### config.mk
export PLATFORM = asap7
export DESIGN_NAME = led_mux_pwm
export DESIGN_NICKNAME = d
export VERILOG_FILES = /design/src/rtl/led_mux_pwm.sv
export SDC_FILE = /design/constraint.sdc
export NUM_CORES = 1
export LEC_CHECK = 0
export ABC_AREA = 1
export BUFFER_PORTS_ARGS = -buffer_cell BUFx2_ASAP7_75t_R
export CAP_MARGIN = 20
export CELL_PAD_IN_SITES_DETAIL_PLACEMENT = 1
export CELL_PAD_IN_SITES_GLOBAL_PLACEMENT = 1
export CORE_UTILIZATION = 54
export CORNER = BC
export CTS_CLUSTER_DIAMETER = 30
export CTS_CLUSTER_SIZE = 30
export DETAILED_ROUTE_END_ITERATION = 8
export MAX_ROUTING_LAYER = M5
export PLACE_DENSITY_LB_ADDON = 0.25
export RECOVER_POWER = 25
export SYNTH_ARGS = -nofsm -noshare
export SYNTH_HDL_FRONTEND = slang
export SYNTH_SLANG_ARGS = --single-unit
### constraint.sdc
# times in ps, capacitances in fF
create_clock -name clk -period 410 [get_ports clk]
set_clock_uncertainty 20 [all_clocks]
set_input_delay 41 -clock clk [delete_from_list [all_inputs] [get_ports clk]]
set_output_delay 41 -clock clk [all_outputs]
set_load 2 [all_outputs]
### src/rtl/led_mux_pwm.sv
// LED matrix row scanner with per-pixel PWM brightness, inter-row blanking and
// a double-buffered frame store loaded through a valid/ready handshake.
module led_mux_pwm #(
    parameter int unsigned NUM_ROWS              = 4,
    parameter int unsigned NUM_ROWS_WIDTH        = 2,
    parameter int unsigned NUM_COLS              = 8,
    parameter int unsigned PWM_BITS              = 2,
    parameter int unsigned PRESCALE              = 2,
    parameter int unsigned PRESCALE_WIDTH        = 2,
    parameter int unsigned BLANK_TICKS           = 1,
    parameter bit          ROW_OUTPUT_ACTIVE_LOW = 1'b1,
    parameter bit          COL_OUTPUT_ACTIVE_LOW = 1'b1
) (
    input  logic                                    clk,
    input  logic                                    i_rst_n,
    input  logic                                    i_enable,
    input  logic [NUM_ROWS*NUM_COLS*PWM_BITS-1:0]   i_pixels,
    input  logic                                    i_frame_valid,
    output logic                                    o_frame_ready,
    output logic                                    o_frame_start,
    output logic [NUM_ROWS-1:0]                     o_rows,
    output logic [NUM_COLS-1:0]                     o_cols
);

    localparam int unsigned FRAME_BITS = NUM_ROWS * NUM_COLS * PWM_BITS;
    localparam int unsigned PWM_TICKS  = (1 << PWM_BITS) - 1;
    localparam int unsigned BLANK_LAST = (BLANK_TICKS > 0) ? BLANK_TICKS - 1 : 0;
    localparam int unsigned TCNT_MAX   = (BLANK_TICKS > PWM_TICKS) ? BLANK_TICKS : PWM_TICKS;
    localparam int unsigned TCNT_W     = (TCNT_MAX > 1) ? $clog2(TCNT_MAX + 1) : 1;

    localparam logic [NUM_ROWS-1:0] ROWS_OFF = {NUM_ROWS{ROW_OUTPUT_ACTIVE_LOW}};
    localparam logic [NUM_COLS-1:0] COLS_OFF = {NUM_COLS{COL_OUTPUT_ACTIVE_LOW}};

    typedef enum logic {
        S_BLANK = 1'b0,
        S_PWM   = 1'b1
    } phase_t;

    // With no blanking configured every row slot opens directly in PWM
    localparam phase_t S_START = (BLANK_TICKS > 0) ? S_BLANK : S_PWM;

    phase_t                     phase, phase_d;
    logic [NUM_ROWS_WIDTH-1:0]  row, row_d;
    logic [TCNT_W-1:0]          tcnt, tcnt_d;
    logic [PRESCALE_WIDTH-1:0]  psc, psc_d;
    logic [FRAME_BITS-1:0]      disp, shadow;
    logic                       pending, pending_d;
    logic                       tick, boundary, swap, xfer;
    logic [NUM_ROWS-1:0]        row_act;
    logic [NUM_COLS-1:0]        col_act;
    logic [PWM_BITS-1:0]        pix;

    // State, output and frame-buffer registers
    always_ff @(posedge clk or negedge i_rst_n) begin
        if (!i_rst_n) begin
            phase         <= S_START;
            row           <= '0;
            tcnt          <= '0;
            psc           <= '0;
            pending       <= 1'b0;
            disp          <= '0;
            shadow        <= '0;
            o_rows        <= ROWS_OFF;
            o_cols        <= COLS_OFF;
            o_frame_ready <= 1'b1;
            o_frame_start <= 1'b0;
        end else begin
            phase         <= phase_d;
            row           <= row_d;
            tcnt          <= tcnt_d;
            psc           <= psc_d;
            pending       <= pending_d;
            o_rows        <= row_act ^ ROWS_OFF;
            o_cols        <= col_act ^ COLS_OFF;
            o_frame_ready <= !pending_d;
            o_frame_start <= swap;
            if (xfer) begin
                shadow <= i_pixels;
            end
            if (swap) begin
                disp <= shadow;
            end
        end
    end

    // Scan sequencing, drive pattern and buffer handshake
    always_comb begin
        phase_d  = phase;
        row_d    = row;
        tcnt_d   = tcnt;
        psc_d    = psc;
        boundary = 1'b0;
        row_act  = '0;
        col_act  = '0;
        pix      = '0;
        tick     = (psc == PRESCALE_WIDTH'(PRESCALE - 1));

        if (!i_enable) begin
            phase_d = S_START;
            row_d   = '0;
            tcnt_d  = '0;
            psc_d   = '0;
        end else begin
            psc_d = tick ? '0 : psc + PRESCALE_WIDTH'(1);

            if (phase == S_PWM) begin
                row_act[row] = 1'b1;
                for (int unsigned c = 0; c < NUM_COLS; c++) begin
                    pix = disp[(32'(row) * NUM_COLS + c) * PWM_BITS +: PWM_BITS];
                    if (32'(pix) > 32'(tcnt)) begin
                        col_act[c] = 1'b1;
                    end
                end
            end

            if (tick) begin
                if (phase == S_BLANK) begin
                    if (tcnt == TCNT_W'(BLANK_LAST)) begin
                        phase_d = S_PWM;
                        tcnt_d  = '0;
                    end else begin
                        tcnt_d = tcnt + TCNT_W'(1);
                    end
                end else if (tcnt == TCNT_W'(PWM_TICKS - 1)) begin
                    phase_d = S_START;
                    tcnt_d  = '0;
                    if (row == NUM_ROWS_WIDTH'(NUM_ROWS - 1)) begin
                        row_d    = '0;
                        boundary = 1'b1;
                    end else begin
                        row_d = row + NUM_ROWS_WIDTH'(1);
                    end
                end else begin
                    tcnt_d = tcnt + TCNT_W'(1);
                end
            end
        end

        // Pending frames swap at the frame boundary, or at once while disabled
        xfer      = i_frame_valid && o_frame_ready;
        swap      = pending && (boundary || !i_enable);
        pending_d = pending;
        if (xfer) begin
            pending_d = 1'b1;
        end else if (swap) begin
            pending_d = 1'b0;
        end
    end

endmodule

==> results of run 1 <==
-- path summary, 6_finish.rpt --
check	end	cells past startpoint	startpoint
worst max-delay path	disp[18]	6	tcnt[0]
worst min-delay path	shadow[4]	5	i_pixels[4]
worst max register to register	disp[18]	6	tcnt[0]
worst min register to register	disp[13]	3	disp[13]
max in group asynchronous	disp[12]	5	i_rst_n
min in group asynchronous	o_frame_ready	5	i_rst_n
-- cell type report --
cell class	instances	share of cell area, %
clock buffers	21	2.46
clock inverters	11	0.910
inverters	156	5.05
multi-input cells	504	38.8
flip-flops and latches	150	34.8
well taps	116	2.07
tie cells	150	4.02
repair buffers	257	11.9
-- kinds of logic after synthesis --
| group | share of synthesized area (%) |
|---|---|
| other cells | 0.0320 |
| flops | 41.6 |
| simple gates | 30.9 |
| buf+inv | 12.0 |
| compound gates | 15.5 |
-- worst max-delay path, cell delays in order (launching register included) --
cell	delay [ps]
DFFASRHQNx1	83
NAND2x1	33
NOR2x1	20
AOI21x1	12
BUFx3	35
OAI21x1	20
NAND2x2	13
-- repair_timing --
item | in CTS | in global routing
hold endpoints to repair | 120 | 16
endpoints found under the setup margin | 0 | 0
hold buffers | 138 | 16
-- cells in the mapped netlist --
| cell | number |
|---|---|
| AO21x1 | 65 |
| OAI22x1 | 2 |
| TIEHIx1 | 1 |
| NOR2x2 | 3 |
| OAI21x1 | 84 |
| INVx8 | 1 |
| BUFx6f | 8 |
| BUFx4 | 3 |
| INVx1 | 110 |
| BUFx2 | 33 |
| AND3x1 | 65 |
| NAND3x1 | 11 |
| INVx4 | 1 |
| AOI21x1 | 44 |
| DFFASRHQNx1 | 150 |
| BUFx12f | 13 |
| AND2x2 | 3 |
| NAND2x2 | 62 |
| NOR2x1 | 17 |
| INVx3 | 42 |
| OR4x1 | 1 |
| AO22x1 | 1 |
| NAND2x1 | 92 |
| NAND3x2 | 53 |
| BUFx10 | 3 |
| BUFx5 | 1 |
| AO21x2 | 1 |
| BUFx3 | 2 |
| INVx2 | 2 |
-- sequential cells by signal, summed over array words and instances (netlist names) --
| register | cells |
|---|---|
| phase | 1 |
| o_frame_start | 1 |
| tcnt | 2 |
| psc | 2 |
| disp | 64 |
| row | 2 |
| o_rows | 4 |
| o_cols | 8 |
| o_frame_ready | 1 |
| shadow | 64 |
| pending | 1 |
-- power breakdown --
| group | switching (mW) | internal [mW] | total (mW) | leakage [nW] |
|---|---|---|---|---|
| clock network | 0.242 | 0.291 | 0.533 | 4.62 |
| registers | 0.0649 | 0.639 | 0.704 | 17.1 |
| logic | 0.500 | 0.278 | 0.777 | 60.3 |
| total | 0.807 | 1.21 | 2.01 | 82.0 |
-- metal layers --
metal | part of all wire (%) | GRT usage [%]
M2 | 38 | 25.5
M5 | 2.6 | 2.91
M6 | 0 | -
M7 | 0 | -
M3 | 54 | 23.4
M4 | 5.9 | 1.91
==> key figures, run 1 <==
Setup path
  – Critical path endpoint category: flip-flop
  – Max FO, Critical Path: 32
  – Crit path DAT: 313 ps
  – Startpoint Class: flip-flop
  – Worst Path Required: between 400 and 500 ps
  – Worst R2R Setup Slack: 123 ps
  – WS Path Type: flip-flop to flip-flop

CTS
  – CTS H-tree depth: 4
  – CTS Root Cell: BUFx4
  – Max clock buf depth: 2
  – CTS tree: done
  – Post_cts resized: 0
  – Setup Fix Bufs, Post-CTS: 0
  – Worst-Skew Late Latency: 66 ps
  – Num CTS Buffers: 17
  – Clk pin slew, worst setup/hold paths: 15 ps
  – TritonCTS Sinks: 150

Synthesis
  – Mapped Cells: 874
  – Yosys warnings: 1
  – Cell taking the most area after synthesis: DFFASRHQNx1
  – Area share of the largest cell type after synthesis: between 40% and 50%
  – Post-Syn Area: about 140 sq um
  – Syn avg cell area: about 0.16 sq um
  – Flops & latches, synth: 150
  – Synth unique cells: 29
  – Sequential area share after synthesis: about two fifths
  – Top post-synthesis cells by area: DFFASRHQNx1, NAND3x2, OAI21x1, NAND2x2, NAND2x1

Min path
  – Worst Hold Class: input pin to flip-flop

Place
  – DP Worst Slack: 137 ps
  – GPL Wtd Cong: approximately 0.63
  – Port Buf Inserts: 81
  – Dpl cells: 1,179
  – Placed instance area: 147 sq um
  – HPWL after DPL: 1720 microns

Floorplan
  – Die Y: 17.9 microns
  – Num rows: 58
  – IO Pins: 82
  – Die area: 321 sq um
  – Die X: 17.9 microns
  – Initial core utilization: 55.0%
  – Core Area: 249 sq um

Global route
  – Vias in the first global route: 8,488
  – First-pass GRT wire length: between 4000 and 5000 microns
  – Remaining global-route overflow: 0
  – Largest net degree at the start of global routing: 66
  – GRT Util Overall: roughly 14%

Pwr
  – Overall Power: 2.01 mW
  – Static Leakage: around 80 nW
  – Worst vdd ir: around 0.0037 V
  – P per Cell Area: 12,300 nW/um^2

Timing
  – Rel. slew slack: 35.7%
  – Final number of hold-violating endpoints: 0
  – Min Tclk post-route: 287 ps
  – Tcrit/Tclk final: 70.0%
  – Setup TNS: 0 ps
  – Final worst slack: 123 ps
  – Setup violation total in the final timing report: 0
  – Least-Margin Pin Slew: 206 ps
  – Final Hold Slack: 1.15 ps
  – RSZ-0062 raised after global routing: false
  – Slew Viols, Final: 0
  – Fmax: 3490 MHz

Detailed routing
  – Routed WL: 2790 microns
  – Starting DRT DRC Count: 121
  – Routed Antenna Nets: 0
  – First-pass DRT Iterations: 4
  – M3 wire length: around 1500 microns
  – Vias per cell: 6.42
  – Routed vias: 8,766
  – Avg WL per Cell: 2.04 microns
  – WL M4: 164 microns
  – Wire length on M2: approximately 1000 microns
  – Remaining routing DRC violations: 0

Final layout
  – FILL cells: 1,823
  – Share of layout cells above drive strength 1: 36.7%
  – Area grow syn2layout: 19.5%
  – Most frequent cells in the layout: BUFx2, DFFASRHQNx1, TIEHIx1, INVx1, NAND2x1
  – Final Util: 65.7%
  – Post-layout net count: 1,304
  – Antenna cells: 0
  – Commonest non-fill, non-tap cell in the layout: BUFx2
  – Finished layout cell area: 163 sq um
  – Multi-input gate area: 63.4 sq um
  – Fin cells: 1,365
  – FF+latch area: 56.9 sq um

Status
  – Status: complete, no violations

Job
  – Max-Cap Viols: 0
(Power assumes the default switching activity.)
==> run 2, diff against run 1 <==
Settings changed: CORE_UTILIZATION 54 to 45.
Clock period 410 ps to 260 ps, I/O delays scaled along.
==> run 2 against run 1 <==
Compared with the run above: global-route usage is 1.9 points lower; largest cell class unchanged; worst hold slack gained 6.4 ps; the flow now finishes with violations (setup timing); sequential share of layout area is 2.0 points lower; critical path type is now flip-flop to primary output; power rose by 61%; routed wire length increased by 4.0%; via count increased by 4.1%; flip-flop and latch count is the same.
==> key figures, run 2 (synthesis gave the netlist of run 1 again) <==
Status
  – Status: complete, but fails checks
  – Failing checks: setup timing

Min path
  – Hold Path Origin: i_enable
  – Worst Hold Class: input pin to flip-flop
  – Hold Crit Depth: 6 (+1)
  – WHS Endpoint: row[1]

Job
  – Max-Cap Viols: 0 (unchanged)

Floorplan
  – Num rows: 64 (+10%)
  – IO Pins: 82 (unchanged)
  – Die area: 378 sq um (+18%)
  – Die X: 19.4 microns (+8.5%)
  – Core Area: 300 sq um (+21%)
  – Initial core utilization: 45.5% (-9.5 points)
  – Die Y: 19.4 microns (+8.5%)

Final layout
  – Commonest non-fill, non-tap cell in the layout: BUFx2
  – Multi-input gate area: 63.4 sq um (unchanged)
  – Finished layout cell area: 173 sq um (+6.0%)
  – Top flop regs: disp x64, shadow x64, o_cols x8
  – Most frequent cells in the layout: BUFx2, DFFASRHQNx1, TIEHIx1, INVx1, NAND2x1
  – Final Util: 57.7% (-8.1 points)
  – Area grow syn2layout: 26.7%
  – FF+latch area: 56.9 sq um (unchanged)
  – Antenna cells: 0 (unchanged)
  – Post-layout net count: 1,430 (+9.7%)
  – Fin cells: 1,502 (+10%)
  – FILL cells: 2,169 (+19%)
  – Share of layout cells above drive strength 1: 42.4% (+5.8 points)

Pwr
  – Worst vdd ir: 0.00614 V (+65%)
  – Pint: 1.95 mW (+62%)
  – Clock power share: 24.6% (-1.9 points)
  – Comb pwr share: 41.3% (+2.7 points)
  – Psw: 1.30 mW (+61%)
  – P per Cell Area: 18,800 nW/um^2 (+52%)
  – Flop pwr share: 34.1% (-0.8 points)
  – Switch share: 40.0% (-0.092 points)
  – Static Leakage: 88.9 nW (+8.4%)

Place
  – HPWL after DPL: 1760 microns (+2.7%)
  – Port Buf Inserts: 81 (unchanged)
  – Dpl cells: 1,202 (+2.0%)
  – GPL Wtd Cong: 0.607 (-3.1%)
  – Placed instance area: 149 sq um (+1.4%)
  – DP Worst Slack: 36.2 ps (-101 ps)

Setup path
  – WS Path Type: flip-flop to primary output
  – Crit path DAT: 221 ps (-92 ps)
  – Reg-to-reg startpoint: row[0]
  – Startpoint Class: flip-flop
  – Max FO, Critical Path: 65 (+100%)
  – Worst Path Required: 214 ps (-222 ps)
  – RR Endpoint: o_cols[0]
  – Critical path endpoint category: primary output
  – Worst R2R Setup Slack: 21 ps (-102 ps)
  – R2R cell count: 6 (unchanged)

CTS
  – Num CTS Buffers: 17 (unchanged)
  – CTS tree: done
  – TritonCTS Sinks: 150 (unchanged)
  – Max clock buf depth: 2 (unchanged)
  – Clk pin slew, worst setup/hold paths: 14 ps (about the same)
  – Setup Fix Bufs, Post-CTS: 0 (unchanged)
  – Worst-Skew Late Latency: 66 ps (about the same)
  – CTS Root Cell: BUFx4
  – CTS H-tree depth: 4 (unchanged)

Detailed routing
  – Wire length on M2: 1160 microns (+11%)
  – First-pass DRT Iterations: 6 (+2)
  – Routed vias: 9,128 (+4.1%)
  – Routed WL: 2900 microns (+4.0%)
  – WL M4: 145 microns (-12%)
  – Avg WL per Cell: 1.93 microns (-5.5%)
  – Routed Antenna Nets: 0 (unchanged)
  – Starting DRT DRC Count: 173 (+43%)
  – Remaining routing DRC violations: 0 (unchanged)
  – Vias per cell: 6.08 (-5.4%)
  – M3 wire length: 1520 microns (+0.93%)

Global route
  – GRT Util Overall: 12.5% (-1.9 points)
  – Remaining global-route overflow: 0 (unchanged)
  – Vias in the first global route: 8,946 (+5.4%)
  – Largest net degree at the start of global routing: 66 (unchanged)
  – First-pass GRT wire length: 4640 microns (+3.2%)

Timing
  – Rel. slew slack: 49.2% (+13 points)
  – Final number of hold-violating endpoints: 0 (unchanged)
  – Setup violation total in the final timing report: 1 (+1)
  – Min Tclk post-route: 267 ps
  – Final worst slack: -6.95 ps (-130 ps)
  – Slew Viols, Final: 0 (unchanged)
  – Tcrit/Tclk final: 103%
  – Least-Margin Pin Slew: 163 ps (-43.2 ps)
  – Fmax: 3750 MHz
-- run 2: cell count changes in the layout (fill, tap and decap cells not counted), sizes merged --
cell,before,now
BUF,278,401
INV,165,168
CKINVDC,2,1
-- run 2: repair_timing --
action | in CTS | in global routing
hold buffers | 250 | 19
resized for setup | 1 | 4
endpoints found under the setup margin | 1 | 1
endpoints found under the hold margin | 159 | 24
pin swaps | 0 | 0
-- run 2: cell type report --
class	instances	area share, %
Multi-Input combinational cell	504	36.6
Sequential cell	150	32.8
Timing Repair Buffer	383	17.0
Inverter	156	4.76
Tie cell	150	3.79
Tap cell	128	2.15
Clock buffer	18	2.05
Clock inverter	13	0.808
-- run 2: worst max path at each step --
stage / end / startpoint / depth (start not counted) / slack (ps)
2_1_floorplan: disp[0] / phase / 8 / 47
3_3_place_gp: o_frame_ready / tcnt[1] / 7 / 39
3_5_place_dp: disp[26] / tcnt[1] / 7 / 36
4_1_cts: o_frame_ready / o_frame_ready / 3 / 0.3
5_1_grt: o_frame_ready / o_frame_ready / 3 / -16
6_report: o_frame_ready / o_frame_ready / 3 / -7
-- run 2: power groups by stage --
| stage | Clock [mW] | Combinational, mW | Sequential (mW) |
|---|---|---|---|
| after global placement | 0 | 1.17 | 1.12 |
| after global routing | 0.830 | 1.41 | 1.12 |
| after CTS | 0.802 | 1.32 | 1.11 |
| after floorplan | 0 | 1.07 | 1.11 |
| final | 0.800 | 1.34 | 1.11 |
| after detailed placement | 0 | 1.18 | 1.12 |
-- run 2: routing by layer --
metal / share of wire, % / vias to the layer above / track usage, %
M7: 0 / - / -
M6: 0 / 0 / -
M5: 2.6 / 0 / 2.26
M4: 5.0 / 65 / 2.00
M3: 52 / 328 / 20.0
M2: 40 / 5214 / 22.4
M1: - / 3521 / -
-- run 2: worst max-delay path: stages, from the launching register on --
cell and delay [ps]:
DFFASRHQNx1 39, INVx1 9, BUFx4f 29, BUFx6f 35
-- run 2: per-stage QoR --
step	setup TNS (ps)	power, mW	hold WS (ps)
5_1_grt	-15.6	3.36	7.15
2_1_floorplan	0	2.18	-19.8
3_5_place_dp	0	2.30	19.9
4_1_cts	0	3.23	-36.6
3_3_place_gp	0	2.29	18.8
6_report	-6.95	3.25	7.50
==> run 3, diff against run 2 <==
Settings changed: PLACE_DENSITY_LB_ADDON 0.25 to 0.1.
==> run 3 against run 2 <==
Compared with the run above: the flow now finishes without violations; power grew 0.63%; setup slack gained 13 ps; first-iteration DRC count shrank 28%; clock power grew 2%; critical path type unchanged; largest power group unchanged.
==> key figures, run 3 (synthesis gave the netlist of run 1 again) <==
Setup path
  – Crit path DAT: 208 ps (-13 ps)
  – Crit-path leading delay family: buffers and inverters
  – CP max stage delay: 39 ps (about the same)
  – CP max stage cell: DFFASRHQNx1
  – Worst path cell trace: INVx1 -> BUFx4f -> BUFx6f
  – Critical path endpoint category: primary output
  – WS Path Type: flip-flop to primary output
  – Worst Path Required: 214 ps (about the same)
  – Startpoint Class: flip-flop
  – Max FO, Critical Path: 45 (-31%)
  – Crit path buf inv count: 3 (unchanged)

Timing
  – Setup TNS: 0 ps (+6.95 ps)
  – Final number of hold-violating endpoints: 0 (unchanged)
  – Fmax: 3930 MHz (+5.0%)
  – Slew Viols, Final: 0 (unchanged)
  – Min Tclk post-route: 254 ps (-12.7 ps)
  – RSZ-0062 raised after global routing: false
  – Setup violation total in the final timing report: 0 (-1)
  – Tcrit/Tclk final: 97.8% (-4.9 points)
  – Rel. slew slack: 47.9% (-1.3 points)
  – Least-Margin Pin Slew: 167 ps (+4.26 ps)

Pwr
  – Flop pwr share: 33.9% (-0.2 points)
  – Psw: 1.29 mW (-0.31%)
  – P per Cell Area: 18,800 nW/um^2 (+0.28%)
  – Static Leakage: 89.5 nW (+0.70%)
  – Pint: 1.98 mW (+1.3%)
  – Clock power share: 24.9% (+0.3 points)
  – Comb pwr share: 41.3% (about the same)
  – Switch share: 39.6% (-0.37 points)
  – Worst vdd ir: 0.00508 V (-17%)

Detailed routing
  – Avg WL per Cell: 1.93 microns (-0.15%)
  – Remaining routing DRC violations: 0 (unchanged)
  – Routed Antenna Nets: 0 (unchanged)
  – Vias per cell: 6.02 (-0.91%)
  – Routed WL: 2910 microns (+0.45%)
  – Starting DRT DRC Count: 124 (-28%)
  – Routed vias: 9,099 (-0.32%)
  – First-pass DRT Iterations: 4 (-2)

Place
  – Placed instance area: 149 sq um (+0.41%)
  – Port Buf Inserts: 81 (unchanged)
  – HPWL after DPL: 1810 microns (+2.5%)
  – GPL Wtd Cong: 0.579 (-4.6%)

Floorplan
  – IO Pins: 82 (unchanged)
  – Die area: 378 sq um (unchanged)
  – Num rows: 64 (unchanged)
  – Die Y: 19.4 microns (unchanged)
  – Core Area: 300 sq um (unchanged)
  – Die X: 19.4 microns (unchanged)
  – Initial core utilization: 45.5% (unchanged)

Global route
  – Global route hottest layer: M2
  – Remaining global-route overflow: 0 (unchanged)
  – GR Util M4: 2.03% (+0.031 points)
  – GR Layer Usage M2: 22.4% (about the same)
  – Largest net degree at the start of global routing: 66 (unchanged)
  – M3 global-route usage: 20.4% (+0.35 points)
  – First-pass GRT wire length: 4690 microns (+1.1%)
  – Vias in the first global route: 8,992 (+0.51%)
  – GRT Util Overall: 12.6% (+0.13 points)

Status
  – Status: complete, no violations

CTS
  – Max clock buf depth: 2 (unchanged)
  – Setup Fix Bufs, Post-CTS: 0 (unchanged)
  – TritonCTS Sinks: 150 (unchanged)
  – CTS Root Cell: BUFx4
  – CTS H-tree depth: 4 (unchanged)
  – Clk pin slew, worst setup/hold paths: 13 ps (about the same)
  – Worst-Skew Late Latency: 64 ps (-2 ps)
  – Num CTS Buffers: 17 (unchanged)
  – CTS tree: done

Final layout
  – Antenna cells: 0 (unchanged)
  – Finished layout cell area: 174 sq um (+0.35%)
  – Most frequent cells in the layout: BUFx2, DFFASRHQNx1, TIEHIx1, INVx1, NAND2x1
  – FILL cells: 2,174 (+0.23%)
  – Top flop regs: disp x64, shadow x64, o_cols x8
  – Post-layout net count: 1,438 (+0.56%)
  – Area grow syn2layout: 27.1%
  – Share of layout cells above drive strength 1: 42.8% (+0.37 points)
  – Final Util: 57.9% (+0.20 points)
  – Commonest non-fill, non-tap cell in the layout: BUFx2

Min path
  – Worst Hold Class: input pin to asynchronous set/reset pin

Job
  – Max-Cap Viols: 0 (unchanged)
[run 3: layout make-up]
class / count / area [sq um] / share of cell area (%)
clock inverters: 13 / 1.15 / 0.663
well taps: 128 / 3.73 / 2.15
repair buffers: 391 / 30.1 / 17.3
multi-input cells: 504 / 63.4 / 36.5
inverters: 156 / 8.25 / 4.75
clock buffers: 19 / 3.78 / 2.17
flip-flops and latches: 150 / 56.9 / 32.7
tie cells: 150 / 6.56 / 3.77
[run 3: final timing paths]
path | start | to | slack [ps] | depth (start not counted)
worst max-delay path | o_frame_ready | o_frame_ready | 6 | 3
worst min-delay path | i_rst_n | shadow[55] | 10 | 6
worst max register to register | row[0] | o_frame_ready | 15 | 7
worst min register to register | disp[33] | disp[33] | 28 | 3
max in group asynchronous | i_rst_n | o_rows[2] | 83 | 7
min in group clk | i_frame_valid | o_frame_ready | 10 | 7
[run 3: tightest hold or removal path: cells and delay by family]
| family | cells | cell delay [ps] |
|---|---|---|
| buf+inv | 6 | 93 |
[run 3: through the flow]
| step | hold slack (ps) | setup WS [ps] | std cells | total power [mW] |
|---|---|---|---|---|
| 2_1_floorplan | -19.8 | 47.1 | 1023 | 2.18 |
| 4_1_cts | -36.3 | 8.63 | 1491 | 3.27 |
| 5_1_grt | 7.91 | 3.90 | 1511 | 3.38 |
| 3_3_place_gp | 14.3 | 34.1 | 1209 | 2.30 |
| 3_5_place_dp | 14.3 | 31.5 | 1209 | 2.31 |
| 6_report | 9.97 | 5.77 | 1511 | 3.27 |
[run 3: what timing repair did]
item / 4_1_cts / 5_1_grt
gates resized for setup: 0 / 4
setup endpoints to repair: 0 / 1
hold buffers: 250 / 20
hold endpoints to repair: 227 / 17
[run 3: per-layer routing]
| metal | share of wire (%) | vias up | wire, microns |
|---|---|---|---|
| M7 | 0 | - | 0 |
| M5 | 2.5 | 0 | 73 |
| M1 | - | 3542 | - |
| M4 | 4.7 | 64 | 136 |
| M2 | 40 | 5169 | 1170 |
| M3 | 53 | 324 | 1540 |
| M6 | 0 | 0 | 0 |
[run 3: power by group through the flow]
| stage | registers (mW) | clock network [mW] | logic (mW) |
|---|---|---|---|
| detailed placement | 1.12 | 0 | 1.19 |
| global route | 1.12 | 0.852 | 1.42 |
| CTS | 1.11 | 0.826 | 1.34 |
| floorplan | 1.11 | 0 | 1.07 |
| global placement | 1.12 | 0 | 1.18 |
| finish | 1.11 | 0.814 | 1.35 |
